File: config.mk
export PLATFORM = ihp-sg13g2
export DESIGN_NAME = dac_slew_limiter_flat
export DESIGN_NICKNAME = d
export VERILOG_FILES = /design/src/rtl/dac_slew_limiter_if.sv /design/src/rtl/dac_slew_limiter.sv /design/src/flat_wrapper.sv
export SDC_FILE = /design/constraint.sdc
export NUM_CORES = 1
export LEC_CHECK = 0
export BUFFER_PORTS_ARGS = -buffer_cell sg13g2_buf_1
export CAP_MARGIN = 20
export CORE_MARGIN = 35
export CORE_UTILIZATION = 66
export DETAILED_ROUTE_END_ITERATION = 10
export GPL_ROUTABILITY_DRIVEN = 0
export PLACE_DENSITY = 0.86
export SETUP_SLACK_MARGIN = 0.02
export SYNTH_ARGS = -nofsm -noshare
export SYNTH_HDL_FRONTEND = slang
export SYNTH_SLANG_ARGS = --single-unit
File: constraint.sdc
create_clock -name clk_in -period 5.2 [get_ports clk_in]
set_input_delay 0.26 -clock clk_in [delete_from_list [all_inputs] [get_ports clk_in]]
set_output_delay 0.26 -clock clk_in [all_outputs]
set_load 0.03 [all_outputs]
File: src/rtl/dac_slew_limiter_if.sv
// Command bus for dac_slew_limiter: strobe, address, write data and registered read data.
interface dac_slew_limiter_if;
    logic        cmd_trig_in;
    logic [15:0] cmd_addr_in;
    logic [15:0] cmd_data_in;
    logic [15:0] cmd_data_out;

    modport master (
        output cmd_trig_in,
        output cmd_addr_in,
        output cmd_data_in,
        input  cmd_data_out
    );

    modport slave (
        input  cmd_trig_in,
        input  cmd_addr_in,
        input  cmd_data_in,
        output cmd_data_out
    );
endinterface

File: src/rtl/dac_slew_limiter.sv
// Two-channel DAC sample conditioner: offset with saturation, min/max clamp and a
// per-sample slew limit, configured through a 16-bit command bus.
module dac_slew_limiter #(
    parameter logic [15:0] RESET_MIN = 16'h8000,
    parameter logic [15:0] RESET_MAX = 16'h7FFF
) (
    input  logic                clk_in,
    input  logic                rst_in,
    dac_slew_limiter_if.slave   cmd,
    input  logic signed [15:0]  DAC0_in,
    input  logic signed [15:0]  DAC1_in,
    output logic signed [15:0]  DAC0_out,
    output logic signed [15:0]  DAC1_out,
    output logic [1:0]          rail_out
);

    localparam logic signed [16:0] SAT_MAX = 17'sd32767;
    localparam logic signed [16:0] SAT_MIN = -17'sd32768;

    logic        wr_en;
    logic        rd_en;
    logic [7:0]  addr_lo;
    logic [15:0] rd_ch [2];
    logic [15:0] rd_data;
    logic [15:0] rd_data_reg;
    logic [1:0]  status_reg;
    logic [1:0]  status_clr;

    assign addr_lo = cmd.cmd_addr_in[7:0];
    assign wr_en   = cmd.cmd_trig_in && (cmd.cmd_addr_in[15:8] == 8'h23);
    assign rd_en   = cmd.cmd_trig_in && (cmd.cmd_addr_in[15:8] == 8'h22);

    genvar gi;
    generate
        for (gi = 0; gi < 2; gi++) begin : ch
            localparam logic [7:0] BASE = 8'(gi * 16);

            logic signed [15:0] sample;
            logic signed [15:0] offset_reg;
            logic signed [15:0] min_reg;
            logic signed [15:0] max_reg;
            logic [15:0]        step_reg;
            logic [1:0]         ctrl_reg;
            logic signed [15:0] sum_reg;
            logic signed [15:0] target_reg;
            logic               rail_reg;
            logic signed [15:0] out_reg;

            logic signed [16:0] sum_wide;
            logic signed [15:0] sum_next;
            logic signed [15:0] target_next;
            logic               rail_next;
            logic signed [17:0] diff;
            logic signed [17:0] step_wide;
            logic signed [15:0] out_next;
            logic [15:0]        rd_local;

            assign sample = (gi == 0) ? DAC0_in : DAC1_in;

            always_comb begin
                // Stage 1: offset add with saturation, optionally forced to zero.
                sum_wide = $signed({sample[15], sample}) + $signed({offset_reg[15], offset_reg});
                if (sum_wide > SAT_MAX) begin
                    sum_next = 16'sh7FFF;
                end else if (sum_wide < SAT_MIN) begin
                    sum_next = 16'sh8000;
                end else begin
                    sum_next = sum_wide[15:0];
                end
                if (ctrl_reg[1]) begin
                    sum_next = 16'sh0000;
                end

                // Stage 2: clamp; an inverted window collapses onto the lower bound.
                if (min_reg > max_reg) begin
                    target_next = min_reg;
                end else if (sum_reg < min_reg) begin
                    target_next = min_reg;
                end else if (sum_reg > max_reg) begin
                    target_next = max_reg;
                end else begin
                    target_next = sum_reg;
                end
                rail_next = (target_next != sum_reg);

                // Stage 3: step toward target; the step never overshoots so no wrap is possible.
                diff      = $signed({{2{target_reg[15]}}, target_reg}) - $signed({{2{out_reg[15]}}, out_reg});
                step_wide = $signed({2'b00, step_reg});
                if (step_reg == 16'd0) begin
                    out_next = target_reg;
                end else if (diff > step_wide) begin
                    out_next = out_reg + step_reg;
                end else if (diff < -step_wide) begin
                    out_next = out_reg - step_reg;
                end else begin
                    out_next = target_reg;
                end
                if (ctrl_reg[0]) begin
                    out_next = out_reg;
                end
            end

            always_ff @(posedge clk_in) begin
                if (rst_in) begin
                    offset_reg <= '0;
                    min_reg    <= RESET_MIN;
                    max_reg    <= RESET_MAX;
                    step_reg   <= '0;
                    ctrl_reg   <= '0;
                    sum_reg    <= '0;
                    target_reg <= '0;
                    rail_reg   <= 1'b0;
                    out_reg    <= '0;
                end else begin
                    if (wr_en && addr_lo == BASE)         offset_reg <= cmd.cmd_data_in;
                    if (wr_en && addr_lo == BASE + 8'd1)  min_reg    <= cmd.cmd_data_in;
                    if (wr_en && addr_lo == BASE + 8'd2)  max_reg    <= cmd.cmd_data_in;
                    if (wr_en && addr_lo == BASE + 8'd3)  step_reg   <= cmd.cmd_data_in;
                    if (wr_en && addr_lo == BASE + 8'd4)  ctrl_reg   <= cmd.cmd_data_in[1:0];
                    sum_reg    <= sum_next;
                    target_reg <= target_next;
                    rail_reg   <= rail_next;
                    out_reg    <= out_next;
                end
            end

            always_comb begin
                rd_local = 16'h0000;
                case (addr_lo[3:0])
                    4'h0:    rd_local = offset_reg;
                    4'h1:    rd_local = min_reg;
                    4'h2:    rd_local = max_reg;
                    4'h3:    rd_local = step_reg;
                    4'h4:    rd_local = {14'b0, ctrl_reg};
                    default: rd_local = 16'h0000;
                endcase
            end
            assign rd_ch[gi]    = rd_local;
            assign rail_out[gi] = rail_reg;

            if (gi == 0) begin : g_out0
                assign DAC0_out = out_reg;
            end else begin : g_out1
                assign DAC1_out = out_reg;
            end
        end
    endgenerate

    always_comb begin
        rd_data = 16'h0000;
        case (addr_lo[7:4])
            4'h0:    rd_data = rd_ch[0];
            4'h1:    rd_data = rd_ch[1];
            4'h2:    rd_data = (addr_lo[3:0] == 4'h0) ? {14'b0, status_reg} : 16'h0000;
            default: rd_data = 16'h0000;
        endcase
    end

    assign status_clr = (wr_en && addr_lo == 8'h20) ? cmd.cmd_data_in[1:0] : 2'b00;

    // A live rail event overrides a same-cycle write-1-to-clear.
    always_ff @(posedge clk_in) begin
        if (rst_in) begin
            status_reg  <= '0;
            rd_data_reg <= '0;
        end else begin
            status_reg <= (status_reg & ~status_clr) | rail_out;
            if (rd_en) begin
                rd_data_reg <= rd_data;
            end
        end
    end

    assign cmd.cmd_data_out = rd_data_reg;

endmodule

File: src/flat_wrapper.sv
// flat-port wrapper written by rule: the top's interface ports become plain ports
module dac_slew_limiter_flat 
#(
    parameter logic [15:0] RESET_MIN = 16'h8000,
    parameter logic [15:0] RESET_MAX = 16'h7FFF
)
  (clk_in, rst_in, DAC0_in, DAC1_in, DAC0_out, DAC1_out, rail_out, cmd_cmd_trig_in, cmd_cmd_addr_in, cmd_cmd_data_in, cmd_cmd_data_out);
  dac_slew_limiter_if cmd_i ();
  input  logic clk_in;
  input  logic rst_in;
  input  logic signed [15:0] DAC0_in;
  input  logic signed [15:0] DAC1_in;
  output logic signed [15:0] DAC0_out;
  output logic signed [15:0] DAC1_out;
  output logic [1:0] rail_out;
  input wire logic [$bits(cmd_i.cmd_trig_in)-1:0] cmd_cmd_trig_in;
  input wire logic [$bits(cmd_i.cmd_addr_in)-1:0] cmd_cmd_addr_in;
  input wire logic [$bits(cmd_i.cmd_data_in)-1:0] cmd_cmd_data_in;
  output wire logic [$bits(cmd_i.cmd_data_out)-1:0] cmd_cmd_data_out;
  assign cmd_i.cmd_trig_in = cmd_cmd_trig_in;
  assign cmd_i.cmd_addr_in = cmd_cmd_addr_in;
  assign cmd_i.cmd_data_in = cmd_cmd_data_in;
  assign cmd_cmd_data_out = cmd_i.cmd_data_out;
  dac_slew_limiter #(.RESET_MIN(RESET_MIN), .RESET_MAX(RESET_MAX)) u_core (.clk_in(clk_in), .rst_in(rst_in), .cmd(cmd_i), .DAC0_in(DAC0_in), .DAC1_in(DAC1_in), .DAC0_out(DAC0_out), .DAC1_out(DAC1_out), .rail_out(rail_out));
endmodule
File: ihp-sg13g2_excerpts/config.mk
# Some lines of ihp-sg13g2/config.mk
# The design's config.mk overrides what is set with ?=.
export DONT_USE_CELLS += \
sg13g2_lgcp_1 \
sg13g2_sighold \
sg13g2_slgcp_1 \
sg13g2_dfrbp_2
export IO_PLACER_V ?= Metal2
export IO_PLACER_H ?= Metal3
export MIN_ROUTING_LAYER    ?= Metal2
export MAX_ROUTING_LAYER    ?= Metal5
File: ihp-sg13g2_excerpts/tech.lef
# Some lines of ihp-sg13g2/lef/sg13g2_tech.lef
LAYER Metal2
  TYPE ROUTING ;
  DIRECTION VERTICAL ;
  PITCH 0.48 ;
  WIDTH 0.20 ;
END Metal2
LAYER Metal3
  TYPE ROUTING ;
  DIRECTION HORIZONTAL ;
  PITCH 0.42 ;
  WIDTH 0.20 ;
END Metal3
LAYER Metal4
  TYPE ROUTING ;
  DIRECTION VERTICAL ;
  PITCH 0.48 ;
  WIDTH 0.20 ;
END Metal4
LAYER Metal5
  TYPE ROUTING ;
  DIRECTION HORIZONTAL ;
  PITCH 0.42 ;
  WIDTH 0.20 ;
END Metal5
# Some lines of ihp-sg13g2/lef/sg13g2_stdcell.lef
SITE CoreSite
  CLASS CORE ;
  SIZE 0.48 BY 3.78 ;
END CoreSite
File: ihp-sg13g2_excerpts/setRC.tcl
# Some lines of ihp-sg13g2/setRC.tcl
# Resistance in kohm and capacitance in pF, per um of wire. Final timing uses extracted values instead.
set_layer_rc -layer Metal2 -resistance 2.53519E-03 -capacitance 1.69121E-04
set_layer_rc -layer Metal3 -resistance 1.54329E-03 -capacitance 1.82832E-04
set_layer_rc -layer Metal4 -resistance 6.31424E-04 -capacitance 1.66454E-04
set_layer_rc -layer Metal5 -resistance 6.84051E-04 -capacitance 8.57431E-05
set_wire_rc -signal -resistance 2.07259E-03 -capacitance 1.73072E-04
set_wire_rc -clock -resistance 2.48603E-03 -capacitance 1.44812E-04
File: ihp-sg13g2_excerpts/cells.lib
/* An excerpt, not the whole library; the values are those that the flow read. Cells: for some kinds
   of gate, the type with the most total area after synthesis (run 1). It also covers part of the
   worst setup path after synthesis (run 1). Delay tables are given for some arcs of that path. The
   other tables are samples, cut to their first index points. Everything else is left out. */
/* ihp-sg13g2/lib/sg13g2_stdcell_typ_1p20V_25C.lib */
library (sg13g2_stdcell_typ_1p20V_25C) {
  delay_model : table_lookup;
  capacitive_load_unit (1,pf);
  leakage_power_unit : "1pW";
  time_unit : "1ns";
  voltage_unit : "1V";
  input_threshold_pct_fall : 50;
  input_threshold_pct_rise : 50;
  nom_temperature : 25;
  nom_voltage : 1.2;
  output_threshold_pct_fall : 50;
  output_threshold_pct_rise : 50;
  slew_lower_threshold_pct_fall : 20;
  slew_lower_threshold_pct_rise : 20;
  slew_upper_threshold_pct_fall : 80;
  slew_upper_threshold_pct_rise : 80;
  operating_conditions (sg13g2_stdcell_typ_1p20V_25C) {
    process : 1;
    temperature : 25;
    voltage : 1.2;
  }
  power_lut_template (POWER_7x7ds1) {
    variable_1 : input_transition_time;
    variable_2 : total_output_net_capacitance;
  }
  lu_table_template (TIMING_DELAY_7x7ds1) {
    variable_1 : input_net_transition;
    variable_2 : total_output_net_capacitance;
  }
  power_lut_template (passive_POWER_7x1ds1) {
    variable_1 : input_transition_time;
  }
  cell (sg13g2_a21oi_1) {
    area : 9.072;
    cell_leakage_power : 114.477;
    pin (Y) {
      direction : "output";
      function : "!((A1*A2)+B1)";
    }
    pin (A1) {
      direction : "input";
      capacitance : 0.00301392;
    }
    pin (A2) {
      direction : "input";
      capacitance : 0.00304949;
    }
    pin (B1) {
      direction : "input";
      capacitance : 0.00287829;
    }
  }
  cell (sg13g2_buf_1) {
    area : 7.2576;
    cell_leakage_power : 110.317;
    pin (X) {
      direction : "output";
      function : "A";
    }
    pin (A) {
      direction : "input";
      capacitance : 0.00226339;
    }
  }
  cell (sg13g2_buf_2) {
    area : 9.072;
    pin (X) {
      direction : "output";
      function : "A";
      timing () {
        related_pin : "A";
        timing_sense : positive_unate;
        timing_type : combinational;
        cell_rise (TIMING_DELAY_7x7ds1) {
          index_1 ("0.0186, 0.0966, 0.174, 0.3294, 0.6408, 1.263, 2.5074");
          index_2 ("0.001, 0.0468, 0.078, 0.1296, 0.216, 0.36, 0.6");
          values ( \
            "0.0560683, 0.126202, 0.169967, 0.241918, 0.362315, 0.562233, 0.895548", \
            "0.0935084, 0.164723, 0.20844, 0.280341, 0.400506, 0.601202, 0.934418", \
            "0.117733, 0.190429, 0.234213, 0.306203, 0.42641, 0.626761, 0.960431", \
            "0.152792, 0.229717, 0.272788, 0.344359, 0.46425, 0.664215, 0.997503", \
            "0.200937, 0.287749, 0.330368, 0.401223, 0.520785, 0.719891, 1.05289", \
            "0.26609, 0.368462, 0.411913, 0.48229, 0.601108, 0.800279, 1.13212", \
            "0.354724, 0.48041, 0.528316, 0.600564, 0.719995, 0.917843, 1.24889" \
          );
        }
      }
    }
    pin (A) {
      direction : "input";
      capacitance : 0.00261926;
    }
  }
  cell (sg13g2_dfrbpq_1) {
    area : 48.9888;
    cell_leakage_power : 510.516;
    pin (Q) {
      direction : "output";
      function : "IQ";
    }
    pin (CLK) {
      direction : "input";
      capacitance : 0.00276968;
      internal_power () {
        rise_power (passive_POWER_7x1ds1) {
          index_1 ("0.0186, 0.0966");
          values ( \
            "0.0110468, 0.0106605" \
          );
        }
      }
    }
    pin (D) {
      direction : "input";
      capacitance : 0.00141962;
    }
    pin (RESET_B) {
      direction : "input";
      capacitance : 0.00508666;
    }
    ff (IQ,IQN) {
      clear : "RESET_B'";
      clocked_on : "CLK";
      next_state : "D";
    }
  }
  cell (sg13g2_nand2_1) {
    area : 7.2576;
    cell_leakage_power : 81.2456;
    pin (Y) {
      direction : "output";
      function : "!(A*B)";
      internal_power () {
        related_pin : "B";
        rise_power (POWER_7x7ds1) {
          index_1 ("0.0186, 0.0966");
          index_2 ("0.001, 0.0234");
          values ( \
            "0.00191815, 0.00206323", \
            "0.00176814, 0.00192937" \
          );
        }
      }
    }
    pin (A) {
      direction : "input";
      capacitance : 0.00288593;
    }
    pin (B) {
      direction : "input";
      capacitance : 0.00297812;
    }
  }
  cell (sg13g2_o21ai_1) {
    area : 9.072;
    pin (Y) {
      direction : "output";
      function : "!((A1+A2)*B1)";
      timing () {
        related_pin : "A1";
        timing_sense : negative_unate;
        timing_type : combinational;
        cell_rise (TIMING_DELAY_7x7ds1) {
          index_1 ("0.0186, 0.0966, 0.174, 0.3294, 0.6408, 1.263, 2.5074");
          index_2 ("0.001, 0.0234, 0.039, 0.0648, 0.108, 0.18, 0.3");
          values ( \
            "0.0668415, 0.223627, 0.330984, 0.508018, 0.804765, 1.29807, 2.12143", \
            "0.0953483, 0.256032, 0.363672, 0.540956, 0.837477, 1.33134, 2.15476", \
            "0.113884, 0.283765, 0.391799, 0.569293, 0.86581, 1.36012, 2.18272", \
            "0.14018, 0.334521, 0.447091, 0.626565, 0.923634, 1.41808, 2.24234", \
            "0.177062, 0.419033, 0.545726, 0.737104, 1.04045, 1.5361, 2.35958", \
            "0.230108, 0.545586, 0.69841, 0.92049, 1.25197, 1.76604, 2.59242", \
            "0.311662, 0.729801, 0.929623, 1.20332, 1.59581, 2.17108, 3.04503" \
          );
        }
      }
    }
    pin (A1) {
      direction : "input";
      capacitance : 0.00337155;
    }
    pin (A2) {
      direction : "input";
      capacitance : 0.0033406;
    }
    pin (B1) {
      direction : "input";
      capacitance : 0.00320963;
    }
  }
  cell (sg13g2_or2_1) {
    area : 9.072;
    pin (X) {
      direction : "output";
      function : "(A+B)";
      timing () {
        related_pin : "A";
        timing_sense : positive_unate;
        timing_type : combinational;
        cell_fall (TIMING_DELAY_7x7ds1) {
          index_1 ("0.0186, 0.0966, 0.174, 0.3294, 0.6408, 1.263, 2.5074");
          index_2 ("0.001, 0.0234, 0.039, 0.0648, 0.108, 0.18, 0.3");
          values ( \
            "0.0927283, 0.157376, 0.193404, 0.251186, 0.347438, 0.507274, 0.773598", \
            "0.122088, 0.187558, 0.223618, 0.281505, 0.377676, 0.537585, 0.803749", \
            "0.142595, 0.209748, 0.246085, 0.304107, 0.400403, 0.56034, 0.826462", \
            "0.172335, 0.242905, 0.279786, 0.338107, 0.434607, 0.594686, 0.861024", \
            "0.213307, 0.291009, 0.328787, 0.387454, 0.484162, 0.64445, 0.910705", \
            "0.26711, 0.357022, 0.396859, 0.456482, 0.553222, 0.713341, 0.979829", \
            "0.336375, 0.446058, 0.490839, 0.553883, 0.653295, 0.813734, 1.08136" \
          );
        }
      }
    }
    pin (A) {
      direction : "input";
      capacitance : 0.00246875;
    }
    pin (B) {
      direction : "input";
      capacitance : 0.00229712;
    }
  }
}
# Word level (Yosys, flattened, before mapping)

Cells that the tools add are included.

Add/subtract/negate cells: 10
Shift-type cells: 0
Mux-type cells: 21
Multipliers: 0
Reduce and logical (&&, ||, !) cells: 22
Bitwise logic cells: 3
Div/mod/pow operators: 0
Order comparisons: 14
Equality and inequality tests: 20

Operators by type and width:

| operator                                                                | count |
|---|---|
| 16-bit 2-to-1 mux                                                       | 14 |
| 16-bit case mux with 5 select lines                                     | 2 |
| 16-bit > comparator                                                     | 4 |
| 16-bit case mux with 3 select lines                                     | 1 |
| 8-bit by 5-bit equality test with 1-bit output (second input constant)  | 5 |
| 18-bit by 17-bit > comparator with 1-bit output                         | 2 |
| 18-bit < comparator                                                     | 2 |
| 16-bit negator with 18-bit output                                       | 2 |
| 16-bit by 16-bit adder with 17-bit output                               | 2 |
| 17-bit by 16-bit > comparator with 1-bit output (second input constant) | 2 |
| 17-bit by 16-bit < comparator with 1-bit output (second input constant) | 2 |
| 16-bit by 16-bit subtractor with 17-bit output                          | 2 |
| 16-bit adder                                                            | 2 |
| 16-bit logical NOT                                                      | 2 |
| 16-bit < comparator                                                     | 2 |
| 16-bit inequality test                                                  | 2 |
| 16-bit subtractor                                                       | 2 |
| 15-bit 2-to-1 mux                                                       | 2 |
| 8-bit by 6-bit equality test with 1-bit output (second input constant)  | 3 |
| 8-bit by 2-bit equality test with 1-bit output (second input constant)  | 2 |
| 1-bit logical AND                                                       | 13 |
| 4-bit by 2-bit equality test with 1-bit output (second input constant)  | 3 |
| 4-bit by 1-bit equality test with 1-bit output (second input constant)  | 2 |
| 8-bit by 1-bit equality test with 1-bit output (second input constant)  | 1 |
| other kinds (10)                                                        | 14 |

Memories kept: 0
Register bits: 248
Bits in read-only memories: 0
Latch bits: 0
Output and inout port bits: 50
Bits in writable memories: 0

# Depth between registers and ports, before layout

Gate-level depths: netlist (run 1).

Depth after elaboration: 7
Gate-level depth with buffers: 22
Mapped depth without buffers: 15

# Worst setup path after synthesis (run 1)

Ideal clock, no wire load.

Path type: flip-flop to flip-flop
Start point: register u_core.ch[1].out_reg[0], in the netlist u_core.DAC1_out[0]
End point: register u_core.ch[1].out_reg[10], in the netlist u_core.DAC1_out[10]
Setup slack: 2418 ps
Clock period less this slack: 2782 ps
Stages on the path, launching flop included: 21
Setup time: 138 ps
Data arrival time: 2643 ps
Cell sequence: dfrbpq_1 buf_8 nand2b_2 buf_4 a221oi_1 o21ai_1 a221oi_1 buf_2 o21ai_1 o21ai_1 xor2_1 nor3_2 or2_1 o21ai_1 a21oi_2 a221oi_1 a21o_1 buf_8 buf_16 a22oi_1 a221oi_1

Word-level cells in the longest chain between the ends: 5
Elaborated cells between the ends (all ways): 8

RTL lines:

| what                                           | line                    | source |
|---|---|---|
| start: declaration                             | dac_slew_limiter.sv:47  | `logic signed [15:0] out_reg;` |
| start signal: assignment                       | dac_slew_limiter.sv:123 | `out_reg <= out_next;` |
| 16-bit by 16-bit subtractor with 17-bit output | dac_slew_limiter.sv:87  | `diff = $signed({{2{target_reg[15]}}, target_reg}) - $signed({{2{out_reg[15]}}, out_reg});` |
| 18-bit < comparator                            | dac_slew_limiter.sv:93  | `end else if (diff < -step_wide) begin` |
| 16-bit 2-to-1 mux                              | dac_slew_limiter.sv:93  |  |
| 16-bit 2-to-1 mux *                            | dac_slew_limiter.sv:91  | `end else if (diff > step_wide) begin` |
| 16-bit 2-to-1 mux *                            | dac_slew_limiter.sv:89  | `if (step_reg == 16'd0) begin` |

Every way passes the cells marked *; elsewhere a longest branch is shown, timed or not.
A chain may end at the register's enable or synchronous reset.

# Final worst setup path (run 1)

Start point: register u_core.ch[1].out_reg[1], in the netlist u_core.DAC1_out[1]
End point: register u_core.ch[1].out_reg[8], in the netlist u_core.DAC1_out[8]

The elaborated chain is that of the path after synthesis.

# Cells and area after synthesis (run 1), for the excerpt's cell types

Cells by type:

| library cell                  | count | total area (µm²) |
|---|---|---|
| dfrbpq_1                      | 248   | 12149.2 |
| nand2_1                       | 454   | 3295.0 |
| buf_1                         | 408   | 2961.1 |
| a21oi_1                       | 278   | 2522.0 |
| o21ai_1                       | 257   | 2331.5 |
| or2_1                         | 73    | 662.3 |
| buf_2                         | 40    | 362.9 |
| types not in the excerpt (31) | 1689  | 18138.9 |
| all cells                     | 3447  | 42422.9 |

# Slew, load and delay along the worst setup path after synthesis (run 1)

Ideal clock, no wire load.

Path type: flip-flop to flip-flop
Launch clock arrival: 0.0000 ns

Arc by arc:

| library cell | timing arc | edge in and out | slew at the input (ns) | fanout | output load (pF) | cell delay (ns) |
|---|---|---|---|---|---|---|
| dfrbpq_1     | CLK to Q   | rise to rise    | 0.0000                 | 2      | 0.0387           | 0.2549 |
| buf_8        | A to X     | rise to rise    | 0.1644                 | 7      | 0.0219           | 0.1237 |
| nand2b_2     | B to Y     | rise to fall    | 0.0314                 | 1      | 0.0036           | 0.0368 |
| buf_4        | A to X     | fall to fall    | 0.0278                 | 5      | 0.0150           | 0.0766 |
| a221oi_1     | B2 to Y    | fall to rise    | 0.0269                 | 3      | 0.0101           | 0.1913 |
| o21ai_1      | A2 to Y    | rise to fall    | 0.1936                 | 3      | 0.0118           | 0.1381 |
| a221oi_1     | B2 to Y    | fall to rise    | 0.0973                 | 1      | 0.0027           | 0.1514 |
| buf_2        | A to X     | rise to rise    | 0.1065                 | 4      | 0.0133           | 0.1158 |
| o21ai_1      | A1 to Y    | rise to fall    | 0.0422                 | 2      | 0.0089           | 0.0887 |
| o21ai_1      | A1 to Y    | fall to rise    | 0.0727                 | 3      | 0.0142           | 0.1804 |
| xor2_1       | A to X     | rise to rise    | 0.1756                 | 2      | 0.0087           | 0.1797 |
| nor3_2       | C to Y     | rise to fall    | 0.1112                 | 2      | 0.0050           | 0.0528 |
| or2_1        | A to X     | fall to fall    | 0.0357                 | 1      | 0.0032           | 0.1054 |
| o21ai_1      | A2 to Y    | fall to rise    | 0.0293                 | 3      | 0.0119           | 0.1396 |
| a21oi_2      | A1 to Y    | rise to fall    | 0.1529                 | 3      | 0.0089           | 0.0979 |
| a221oi_1     | A2 to Y    | fall to rise    | 0.0675                 | 3      | 0.0091           | 0.2097 |
| a21o_1       | A2 to X    | rise to rise    | 0.1816                 | 1      | 0.0087           | 0.1688 |
| buf_8        | A to X     | rise to rise    | 0.0526                 | 3      | 0.0232           | 0.0811 |
| buf_16       | A to X     | rise to rise    | 0.0266                 | 10     | 0.0306           | 0.0657 |
| a22oi_1      | A2 to Y    | rise to fall    | 0.0220                 | 1      | 0.0030           | 0.0580 |
| a221oi_1     | B2 to Y    | fall to rise    | 0.0608                 | 1      | 0.0014           | 0.1267 |

Data arrival time: 2.6434 ns
Required time: 5.0616 ns
Setup slack: 2.4182 ns

==> reports/results.tsv, run 1 <==
metric	value	unit
combined area of all synthesized cells	0.04243	sq mm
hold depth	3	
Std-Cell Rows	66	
clock net sink count	248	
Final TNS setup	0	ns
mean number of vias per cell	6.863	
number of max-fanout violations in the final report	0	
Max Cap Violations	0	
die footprint	0.1047	sq mm
total number of H-tree levels	3	
post-route clock period utilization	0.6924	
height of the die	323.5	microns
r2r worst-path depth	16	
CP Capture Type	flop	
Final Hold Fails	0	
worst min-delay path class	in2reg	
vias post-DR	24580	
post-synthesis area per instance	12.31	sq um
worst-case vdd ir drop	4.550	mV
Register Area	0.01215	sq mm
all-layer global routing usage	0.1240	
Worst setup SP type	flop	
Place WS	1.779	ns
share of synthesized area occupied by flip-flops and latches	0.2864	
CP Class	reg2reg	
fillcell total	3107	
fmax	0.2778	GHz
Placeable Area	0.06323	sq mm
global-route wire length before repair	155.4	mm
standby leakage power	1396	nW
Worst Path Arrival	3.79	ns
Final Max Slew Viols	0	
Layout Utilization	0.7034	
beginning of the worst hold path	DAC1_in[0]	
top cell type by total area after synthesis	sg13g2_dfrbpq_1	
most frequently used cell type in the post-synthesis netlist	sg13g2_nand2_1	
number of buffers inserted during clock tree synthesis	40	
placed wire-length estimate after detailed placement	81.79	mm
drt initial violations	2257	
CTS Root Cell	sg13g2_buf_8	
top post-synthesis cells by area	sg13g2_dfrbpq_1 29%, sg13g2_nand2_1 7.8%, sg13g2_buf_1 7.0%	
number of warnings printed during yosys synthesis	1	
Post-Route Skew	0.01451	ns
area taken by multi-input logic gates	0.02580	sq mm
count of endpoints failing setup in the final report	0	
distinct cell type count of the synthesized netlist	38	
vias in the first global route	22570	
Req. time, crit path	5.39	ns
number of post-CTS setup repair buffers	0	
overflow left after global routing	0	
RSZ-0062 raised after global routing	false	
post-detailed-route wirelength per cell	28.58	microns
flop and latch count out of synthesis	248	
Commonest cells post-synth	454 x sg13g2_nand2_1, 408 x sg13g2_buf_1, 282 x sg13g2_nor2_1	
Endpoint, Worst Hold	u_core.ch[1].sum_reg[0]	
proportion of layout cells with a drive suffix above 1	0.01508	
Post-CTS Hold Buffers	0	
Pwr per Cell Area	106.9	mW/mm^2
number of design rule violations left after detail routing	0	
run status	finished clean	
launching instance or port of the critical path	u_core.DAC1_out[1]	
worst-margin pin slew	0.8371	ns
r2r startpoint	u_core.DAC1_out[1]	
largest fanout of any net on the critical path	8	
total I/O pin count	117	
leading register cell type out of synthesis	sg13g2_dfrbpq_1	
CTS tree	done	
fraction of synthesized cell area taken by the top area cell type	0.2864	
Rel. slew slack	0.6662	
antenna violation net count after detailed routing	0	
time the worst path needs with I/O delays and setup	3.600	ns
maximum buffer depth of the clock tree	3	
count of TritonRoute iterations in the first routing pass	5	
Area growth, synth to finish	4.824	%
buffers added on ports	116	
CTS clock-pin slew for the worst setup and hold paths	0.03	ns
R2R Setup Slk	1.60	ns
Post-Synthesis Cells	3447	
horizontal extent of the die	323.5	microns
total number of tap cells	0	
total inserted antenna cells	0	
final WL	102.4	mm
maximum number of pins on one net before global-route repair	9	
number of antenna violations at the first check in global routing	0	
initial core utilization	0.6710	
FF-to-FF End	u_core.DAC1_out[8]	
# resized after CTS	0	
final critical-path setup slack	1.600	ns
Worst-Skew Late Latency	0.31	ns
nets@finish	3650	
==> metrics by stage <==
stage	cells	power [W]	area [sq um]	hold slack (ns)
2_1_floorplan	3694	0.003047	44220	0.2595
3_3_place_gp	3541	0.003130	42810	0.2837
3_5_place_dp	3541	0.003150	42810	0.2907
4_1_cts	3582	0.004728	44470	0.1866
5_1_grt	3582	0.004869	44470	0.1902
6_report	3582	0.004755	44470	0.2153
==> worst max-delay path: stages, from the launching register on <==
cell	delay, ns
sg13g2_dfrbpq_1	0.21
sg13g2_buf_1	0.20
sg13g2_nand2b_2	0.09
sg13g2_a221oi_1	0.23
sg13g2_o21ai_1	0.18
sg13g2_a221oi_1	0.37
sg13g2_o21ai_1	0.18
sg13g2_o21ai_1	0.24
sg13g2_xnor2_1	0.20
sg13g2_nand4_1	0.10
sg13g2_nand4_1	0.16
sg13g2_a21oi_1	0.16
sg13g2_a221oi_1	0.12
sg13g2_a21oi_1	0.32
sg13g2_nand2_1	0.35
sg13g2_a221oi_1	0.23
sg13g2_a21o_1	0.14
==> power by group <==
group	total, W	switching (W)	internal (W)
logic	0.000538	0.000341	0.000196
registers	0.00262	0.0000342	0.00258
clock network	0.00160	0.000580	0.00102
==> metal layers <==
metal | GRT usage | wire length (microns)
Metal2 | 0.2964 | 46010
Metal3 | 0.1969 | 45700
Metal4 | 0.01334 | 10340
Metal5 | 0.0004273 | 305
==> final cells by class <==
type / count / area share
timing repair buffer: 317 / 0.05173
multi-input combinational: 2589 / 0.5802
tie: 248 / 0.04047
sequential: 248 / 0.2732
clock buffer: 41 / 0.03741
inverter: 139 / 0.01701
==> how the worst max path moves through the flow <==
stage                          end  slack (ns)  depth (start not counted)
2_1_floorplan  u_core.DAC1_out[10]        2.42                         20
3_3_place_gp    u_core.DAC1_out[8]        1.89                         16
3_5_place_dp    u_core.DAC1_out[8]        1.78                         16
4_1_cts         u_core.DAC1_out[8]        1.76                         16
5_1_grt         u_core.DAC1_out[8]        1.35                         16
6_report        u_core.DAC1_out[8]        1.60                         16
==> layout by cell type, fill, tap and decap left out, types with 4 or more instances in the layout <==
cell type	n
sg13g2_nor2b_1	133
sg13g2_nand3b_1	21
sg13g2_buf_8	9
sg13g2_nand3_1	80
sg13g2_or3_1	18
sg13g2_mux2_1	95
sg13g2_a21oi_1	278
sg13g2_inv_1	139
sg13g2_nand2_1	454
sg13g2_and2_1	66
sg13g2_nand4_1	50
sg13g2_buf_16	32
sg13g2_xnor2_1	140
sg13g2_dfrbpq_1	248
sg13g2_nor3_1	72
sg13g2_buf_1	317
sg13g2_nand2b_1	129
sg13g2_a21o_1	72
sg13g2_a21oi_2	4
sg13g2_o21ai_1	257
sg13g2_nor2_1	282
sg13g2_tiehi	248
sg13g2_nor4_1	50
sg13g2_a221oi_1	117
sg13g2_or4_1	5
sg13g2_a22oi_1	86
sg13g2_and3_1	12
sg13g2_and4_1	8
sg13g2_or2_1	73
sg13g2_xor2_1	77
==> kinds of logic after synthesis <==
family / count (synthesis) / share of synthesized area
simple gates: 1462 / 0.2930
compound gates: 814 / 0.1994
buf+inv: 609 / 0.1053
flops: 248 / 0.2864
xor+xnor: 217 / 0.07425
mux: 96 / 0.04153
other cells: 1 / 0.0001711
Power figures use the tool's default switching activity.
==> inputs of run 2 (changes only) <==
--- a/config.mk
+++ b/config.mk
@@ -8,10 +8,10 @@
 export BUFFER_PORTS_ARGS = -buffer_cell sg13g2_buf_1
 export CAP_MARGIN = 20
 export CORE_MARGIN = 35
-export CORE_UTILIZATION = 66
+export CORE_UTILIZATION = 64
 export DETAILED_ROUTE_END_ITERATION = 10
 export GPL_ROUTABILITY_DRIVEN = 0
-export PLACE_DENSITY = 0.86
+export PLACE_DENSITY = 0.83
 export SETUP_SLACK_MARGIN = 0.02
 export SYNTH_ARGS = -nofsm -noshare
 export SYNTH_HDL_FRONTEND = slang
==> constraint.sdc (replaced) <==
create_clock -name clk_in -period 3.8 [get_ports clk_in]
set_input_delay 0.19 -clock clk_in [delete_from_list [all_inputs] [get_ports clk_in]]
set_output_delay 0.19 -clock clk_in [all_outputs]
set_load 0.03 [all_outputs]
==> run 2 against run 1 <==
Effect of this change:
- clock power grew 38%
- power grew 37%
- clock-buffer cell count is the same
- via count shrank 0.35%
- sequential share of layout area is essentially flat
- critical path depth shrank 2
- fmax grew 7.0%
- final area grew 0.11%
- critical path type unchanged
- critical endpoint is now u_core.DAC1_out[3]
==> reports/results.tsv, run 2 (same netlist as run 1, synthesis figures left out) <==
metric	value	unit	change
run status	finished clean		
final critical-path setup slack	0.4350	ns	-1.165 ns
global-route wire length before repair	156.4	mm	+0.69%
CP Capture Type	flop		
Rel. slew slack	0.5676		-0.09861
all-layer global routing usage	0.1206		-0.003385
Final Hold Fails	0		unchanged
nets@finish	3656		+0.16%
placed wire-length estimate after detailed placement	83.29	mm	+1.8%
minimum hold slack	0.1495	ns	-0.06578 ns
standby leakage power	1503	nW	+7.7%
Metal2 Use GR	0.2832		-0.01318
count of TritonRoute iterations in the first routing pass	5		unchanged
most common cell after layout, fill and taps aside	sg13g2_nand2_1		
antenna violation net count after detailed routing	0		unchanged
drt initial violations	2135		-5.4%
horizontal extent of the die	327.5	microns	+1.2%
worst-margin pin slew	1.084	ns	+0.2472 ns
Register Area	0.01215	sq mm	unchanged
clock net sink count	248		unchanged
die footprint	0.1072	sq mm	+2.4%
worst min-delay path class	in2reg		
count of endpoints failing setup in the final report	0		unchanged
buffers added on ports	116		unchanged
worst-case vdd ir drop	5.298	mV	+16%
most frequent cells in the layout	454 x sg13g2_nand2_1, 322 x sg13g2_buf_1, 282 x sg13g2_nor2_1, 278 x sg13g2_a21oi_1, 257 x sg13g2_o21ai_1		
RSZ-0062 raised after global routing	false		
time the worst path needs with I/O delays and setup	3.365	ns	-0.2352 ns
CTS tree	done		
Std-Cell Rows	67		+1.5%
CTS clock-pin slew for the worst setup and hold paths	0.03	ns	about the same
vias in the first global route	22720		+0.67%
vias post-DR	24500		-0.35%
Post-Route Skew	0.008689	ns	-0.005821 ns
fillcell total	3279		+5.5%
number of max-fanout violations in the final report	0		unchanged
CP Class	reg2reg		
Max Cap Violations	0		unchanged
# resized after CTS	0		unchanged
Pwr per Cell Area	146.4	mW/mm^2	+37%
final WL	103.6	mm	+1.2%
number of antenna violations at the first check in global routing	0		unchanged
largest fanout of any net on the critical path	8		unchanged
Post-CTS Hold Buffers	0		unchanged
global-route Metal3 utilization	0.1967		about the same
height of the die	327.5	microns	+1.2%
Req. time, crit path	3.95	ns	-1.44 ns
Final TNS setup	0	ns	unchanged
mean number of vias per cell	6.828		-0.51%
post-detailed-route wirelength per cell	28.87	microns	+1.0%
Worst Path Arrival	3.51	ns	-0.28 ns
post-route clock period utilization	0.8855		+0.1932
Area growth, synth to finish	4.944	%	
Worst setup SP type	flop		
CTS Root Cell	sg13g2_buf_8		
fmax	0.2972	GHz	+7.0%
Worst-Skew Late Latency	0.30	ns	about the same
maximum number of pins on one net before global-route repair	9		unchanged
Final Max Slew Viols	0		unchanged
area taken by multi-input logic gates	0.02580	sq mm	unchanged
number of post-CTS setup repair buffers	0		unchanged
total inserted antenna cells	0		unchanged
initial core utilization	0.6511		-0.01988
number of design rule violations left after detail routing	0		unchanged
Placeable Area	0.06516	sq mm	+3.1%
number of buffers inserted during clock tree synthesis	40		unchanged
proportion of layout cells with a drive suffix above 1	0.01533		+0.0002535
Place WS	0.5362	ns	-1.243 ns
total I/O pin count	117		unchanged
maximum buffer depth of the clock tree	3		unchanged
layer carrying the most global-route usage	Metal2		
overflow left after global routing	0		unchanged
total number of H-tree levels	3		unchanged
Metal4 layer usage reported by global route	0.01137		-0.001973
total number of tap cells	0		unchanged
run 2: worst paths after layout:
check	depth (start not counted)	slack, ns	start	end
worst min-delay path	3	0.15	DAC1_in[0]	u_core.ch[1].sum_reg[0]
worst max-delay path	14	0.43	u_core.ch[1].step_reg[0]	u_core.DAC1_out[3]
worst min register to register	2	0.30	u_core.ch[0].step_reg[11]	u_core.ch[0].step_reg[11]
worst max register to register	14	0.43	u_core.ch[1].step_reg[0]	u_core.DAC1_out[3]
run 2: metrics by stage:
stage / util / area [sq um] / total power [W] / instances
floorplan: - / 44220 / 0.004170 / 3694
global placement: 0.6578 / 42860 / 0.004287 / 3547
detailed placement: 0.6578 / 42860 / 0.004318 / 3547
CTS: 0.6833 / 44520 / 0.006481 / 3588
global route: 0.6833 / 44520 / 0.006664 / 3588
finish: 0.6833 / 44520 / 0.006520 / 3588
run 2: metal layers:
layer   wire (microns)  part of all wire
Metal4            9407             0.091
Metal2           46930              0.45
Metal5             278            0.0027
Metal3           46960              0.45
run 2: power by group:
part	internal (W)	switching [W]	total, W
Clock	0.00140	0.000802	0.00220
Combinational	0.000268	0.000473	0.000742
Sequential	0.00353	0.0000462	0.00358
run 2: worst max-delay path, cell delays in order (launching register included):
cell and delay (ns):
sg13g2_dfrbpq_1 0.22, sg13g2_or4_1 0.32, sg13g2_or3_1 0.19, sg13g2_nor3_1 0.22, sg13g2_nand4_1 0.33, sg13g2_nor2_1 0.35
sg13g2_xnor2_1 0.16, sg13g2_a221oi_1 0.09, sg13g2_a21o_1 0.15, sg13g2_o21ai_1 0.10, sg13g2_a221oi_1 0.14, sg13g2_a21oi_1 0.31
sg13g2_nand2_1 0.33, sg13g2_a21o_1 0.18, sg13g2_a221oi_1 0.15
run 2: final cells by class:
class | count | share of cell area
Timing Repair Buffer | 323 | 0.05281
Tie cell | 248 | 0.04043
Inverter | 139 | 0.01699
Clock buffer | 41 | 0.03737
Sequential cell | 248 | 0.2729
Multi-Input combinational cell | 2589 | 0.5795
==> inputs of run 3 (changes only) <==
--- a/config.mk
+++ b/config.mk
@@ -5,10 +5,11 @@
 export SDC_FILE = /design/constraint.sdc
 export NUM_CORES = 1
 export LEC_CHECK = 0
-export BUFFER_PORTS_ARGS = -buffer_cell sg13g2_buf_1
+export ABC_AREA = 1
+export BUFFER_PORTS_ARGS = -buffer_cell sg13g2_buf_2
 export CAP_MARGIN = 20
 export CORE_MARGIN = 35
-export CORE_UTILIZATION = 64
+export CORE_UTILIZATION = 63
 export DETAILED_ROUTE_END_ITERATION = 10
 export GPL_ROUTABILITY_DRIVEN = 0
 export PLACE_DENSITY = 0.83
==> run 3 against run 2 <==
Effect of this change:
- clock skew up 0.0037 ns
- setup slack worse by 0.064 ns
- sequential share of layout area grew 2.9 points
- global-route usage shrank 0.59 points
- combinational power increased by 2.8%
- clock-buffer cell count unchanged
- first-iteration DRC count decreased by 23%
- critical path type unchanged
- largest cell class unchanged
- highest routed layer unchanged
==> reports/results.tsv, run 3 <==
metric	value	unit	change
placed cells	3346		-5.7%
fillcell total	3088		-5.8%
global-route wire length before repair	134.3	mm	-14%
total I/O pin count	117		unchanged
Final TNS setup	0	ns	unchanged
beginning of the worst hold path	DAC0_in[15]		
post-synthesis area per instance	12.03	sq um	-2.2%
maximum buffer depth of the clock tree	3		unchanged
number of antenna violations at the first check in global routing	0		unchanged
Worst-Skew Late Latency	0.30	ns	about the same
RSZ-0062 raised after global routing	false		
vias post-DR	21230		-13%
Final Hold Fails	0		unchanged
share of synthesized area occupied by flip-flops and latches	0.3212		+0.03477
FF-to-FF End	u_core.DAC1_out[9]		
maximum number of pins on one net before global-route repair	9		unchanged
Commonest cells post-synth	493 x sg13g2_nand2_1, 370 x sg13g2_inv_1, 349 x sg13g2_a21oi_1		
worst min-delay path class	in2reg		
r2r worst-path depth	28		+14
Req. time, crit path	3.97	ns	+0.02 ns
drt initial violations	1643		-23%
Final Non-Filler Cells	3387		-5.6%
CTS tree	done		
hold depth	3		unchanged
initial core utilization	0.6388		-0.01227
run status	finished clean		
r2r startpoint	u_core.ch[1].step_reg[1]		
minimum hold slack	0.1273	ns	-0.02218 ns
Endpoint, Worst Hold	u_core.ch[0].sum_reg[15]		
overflow left after global routing	0		unchanged
count of endpoints failing setup in the final report	0		unchanged
Post-CTS Hold Buffers	0		unchanged
all-layer global routing usage	0.1147		-0.005936
fraction of synthesized cell area taken by the top area cell type	0.3212		+0.03477
total Metal3 wirelength after detailed routing	41.72	mm	-11%
standby leakage power	1380	nW	-8.2%
buffers added on ports	116		unchanged
number of buffers inserted during clock tree synthesis	40		unchanged
die footprint	0.09926	sq mm	-7.4%
mean number of vias per cell	6.268		-8.2%
flop and latch count out of synthesis	248		unchanged
Metal4 wire length	7.547	mm	-20%
top cell type by total area after synthesis	sg13g2_dfrbpq_1		
time the worst path needs with I/O delays and setup	3.429	ns	+0.06383 ns
Std-Cell Rows	64		-4.5%
total number of tap cells	0		unchanged
Rel. slew slack	0.8160		+0.2484
vias in the first global route	19770		-13%
placed wire-length estimate after detailed placement	72.24	mm	-13%
Pwr per Cell Area	161.9	mW/mm^2	+11%
R2R Setup Slk	0.37	ns	-0.06 ns
worst-case vdd ir drop	2.446	mV	-54%
proportion of layout cells with a drive suffix above 1	0.09714		+0.08181
clock net sink count	248		unchanged
CP max stage delay	0.26	ns	-0.09 ns
combined area of all synthesized cells	0.03783	sq mm	-11%
fmax	0.2916	GHz	-1.9%
number of max-fanout violations in the final report	0		unchanged
distinct cell type count of the synthesized netlist	37		-2.6%
sum of routed wire segments on Metal2	39.09	mm	-17%
largest fanout of any net on the critical path	8		unchanged
nets@finish	3455		-5.5%
antenna violation net count after detailed routing	0		unchanged
cell with the largest stage delay on the worst path	sg13g2_nor2_1		
CP Capture Type	flop		
number of post-CTS setup repair buffers	0		unchanged
CTS Root Cell	sg13g2_buf_8		
worst-margin pin slew	0.4615	ns	-0.6228 ns
Max Cap Violations	0		unchanged
total inserted antenna cells	0		unchanged
height of the die	315.1	microns	-3.8%
post-route clock period utilization	0.9023		+0.01680
most common cell after layout, fill and taps aside	sg13g2_nand2_1		
Placeable Area	0.05922	sq mm	-9.1%
# resized after CTS	0		unchanged
most frequently used cell type in the post-synthesis netlist	sg13g2_nand2_1		
Post-Synthesis Cells	3144		-8.8%
CTS clock-pin slew for the worst setup and hold paths	0.03	ns	about the same
Post-Route Skew	0.01237	ns	+0.003679 ns
Worst Path Arrival	3.60	ns	+0.09 ns
CP Class	reg2reg		
post-detailed-route wirelength per cell	26.26	microns	-9.0%
top post-synthesis cells by area	sg13g2_dfrbpq_1 32%, sg13g2_nand2_1 9.5%, sg13g2_a21oi_1 8.4%		
Final Max Slew Viols	0		unchanged
horizontal extent of the die	315.1	microns	-3.8%
Worst setup SP type	flop		
total number of H-tree levels	3		unchanged
count of TritonRoute iterations in the first routing pass	5		unchanged
most frequent cells in the layout	493 x sg13g2_nand2_1, 370 x sg13g2_inv_1, 349 x sg13g2_a21oi_1, 326 x sg13g2_o21ai_1, 318 x sg13g2_nor2_1		
final WL	88.95	mm	-14%
leading register cell type out of synthesis	sg13g2_dfrbpq_1		
number of design rule violations left after detail routing	0		unchanged
Critical Path Most Common Cell	sg13g2_nor2_2		
number of warnings printed during yosys synthesis	1		unchanged
Area growth, synth to finish	6.287	%	
-- run 3: cell count changes after synthesis, sizes merged, moves of 70 or more --
cell,before,now
a21oi,282,388
a221oi,117,23
buf,470,299
inv,139,391
mux2,95,0
nand2,455,584
nand2b,131,50
nor2b,135,26
or2,73,3
-- run 3: worst max path at each step --
| stage | startpoint | end | slack (ns) | cells after the start |
|---|---|---|---|---|
| after floorplan | u_core.ch[1].step_reg[1] | u_core.DAC1_out[1] | 1.28 | 31 |
| after global placement | u_core.ch[1].step_reg[1] | u_core.DAC1_out[9] | 0.68 | 28 |
| after detailed placement | u_core.ch[1].step_reg[1] | u_core.DAC1_out[9] | 0.48 | 28 |
| after CTS | u_core.ch[1].step_reg[1] | u_core.DAC1_out[9] | 0.45 | 28 |
| after global routing | u_core.ch[1].step_reg[1] | u_core.DAC1_out[11] | 0.12 | 29 |
| final | u_core.ch[1].step_reg[1] | u_core.DAC1_out[9] | 0.37 | 28 |
-- run 3: power breakdown --
group	internal (W)	switching (W)	total, W
logic	0.000251	0.000511	0.000763
registers	0.00354	0.0000455	0.00358
clock network	0.00140	0.000769	0.00217
total	0.00518	0.00133	0.00651
-- run 3: cell type report --
class / count / area (sq um) / area share
sequential: 248 / 12150 / 0.3021
timing repair buffer: 255 / 2061 / 0.05126
multi-input combinational: 2204 / 20330 / 0.5056
clock buffer: 41 / 1664 / 0.04138
inverter: 391 / 2206 / 0.05487
tie: 248 / 1800 / 0.04476
-- run 3: worst max-delay path, delay by kind of cell, from the launching register on --
| kind | cells | cell delay (ns) |
|---|---|---|
| AOI/OAI and AO/OA | 2 | 0.18 |
| DFF | 1 | 0.25 |
| and+or+nand+nor | 17 | 2.00 |
| buffers and inverters | 9 | 0.84 |
-- run 3: metrics by stage --
stage,util,area (sq um),setup slack [ns],power [W]
2_1_floorplan,-,39630,1.280,0.004206
3_3_place_gp,0.6509,38550,0.6799,0.004314
3_5_place_dp,0.6509,38550,0.4779,0.004344
4_1_cts,0.6790,40210,0.4517,0.006491
5_1_grt,0.6790,40210,0.1221,0.006688
6_report,0.6790,40210,0.3711,0.006510
-- run 3: cell families (layout without fill, tap and decap cells) --
| family | after synthesis | in the layout | share of synthesized area |
|---|---|---|---|
| flip-flops | 248 | 248 | 0.3212 |
| other | 1 | 248 | 0.0001918 |
| AO/OA/AOI/OAI | 840 | 840 | 0.2156 |
| AND/OR/NAND/NOR | 1193 | 1193 | 0.2561 |
| XOR/XNOR | 171 | 171 | 0.06561 |
| buffers and inverters | 691 | 687 | 0.1413 |
-- run 3: layer usage --
| layer | vias to the layer above | GRT usage | share of wire |
|---|---|---|---|
| Metal5 | - | 0.0004847 | 0.0067 |
| Metal1 | 10510 | - | - |
| Metal4 | 88 | 0.009674 | 0.085 |
| Metal2 | 9447 | 0.2573 | 0.44 |
| Metal3 | 1186 | 0.1975 | 0.47 |
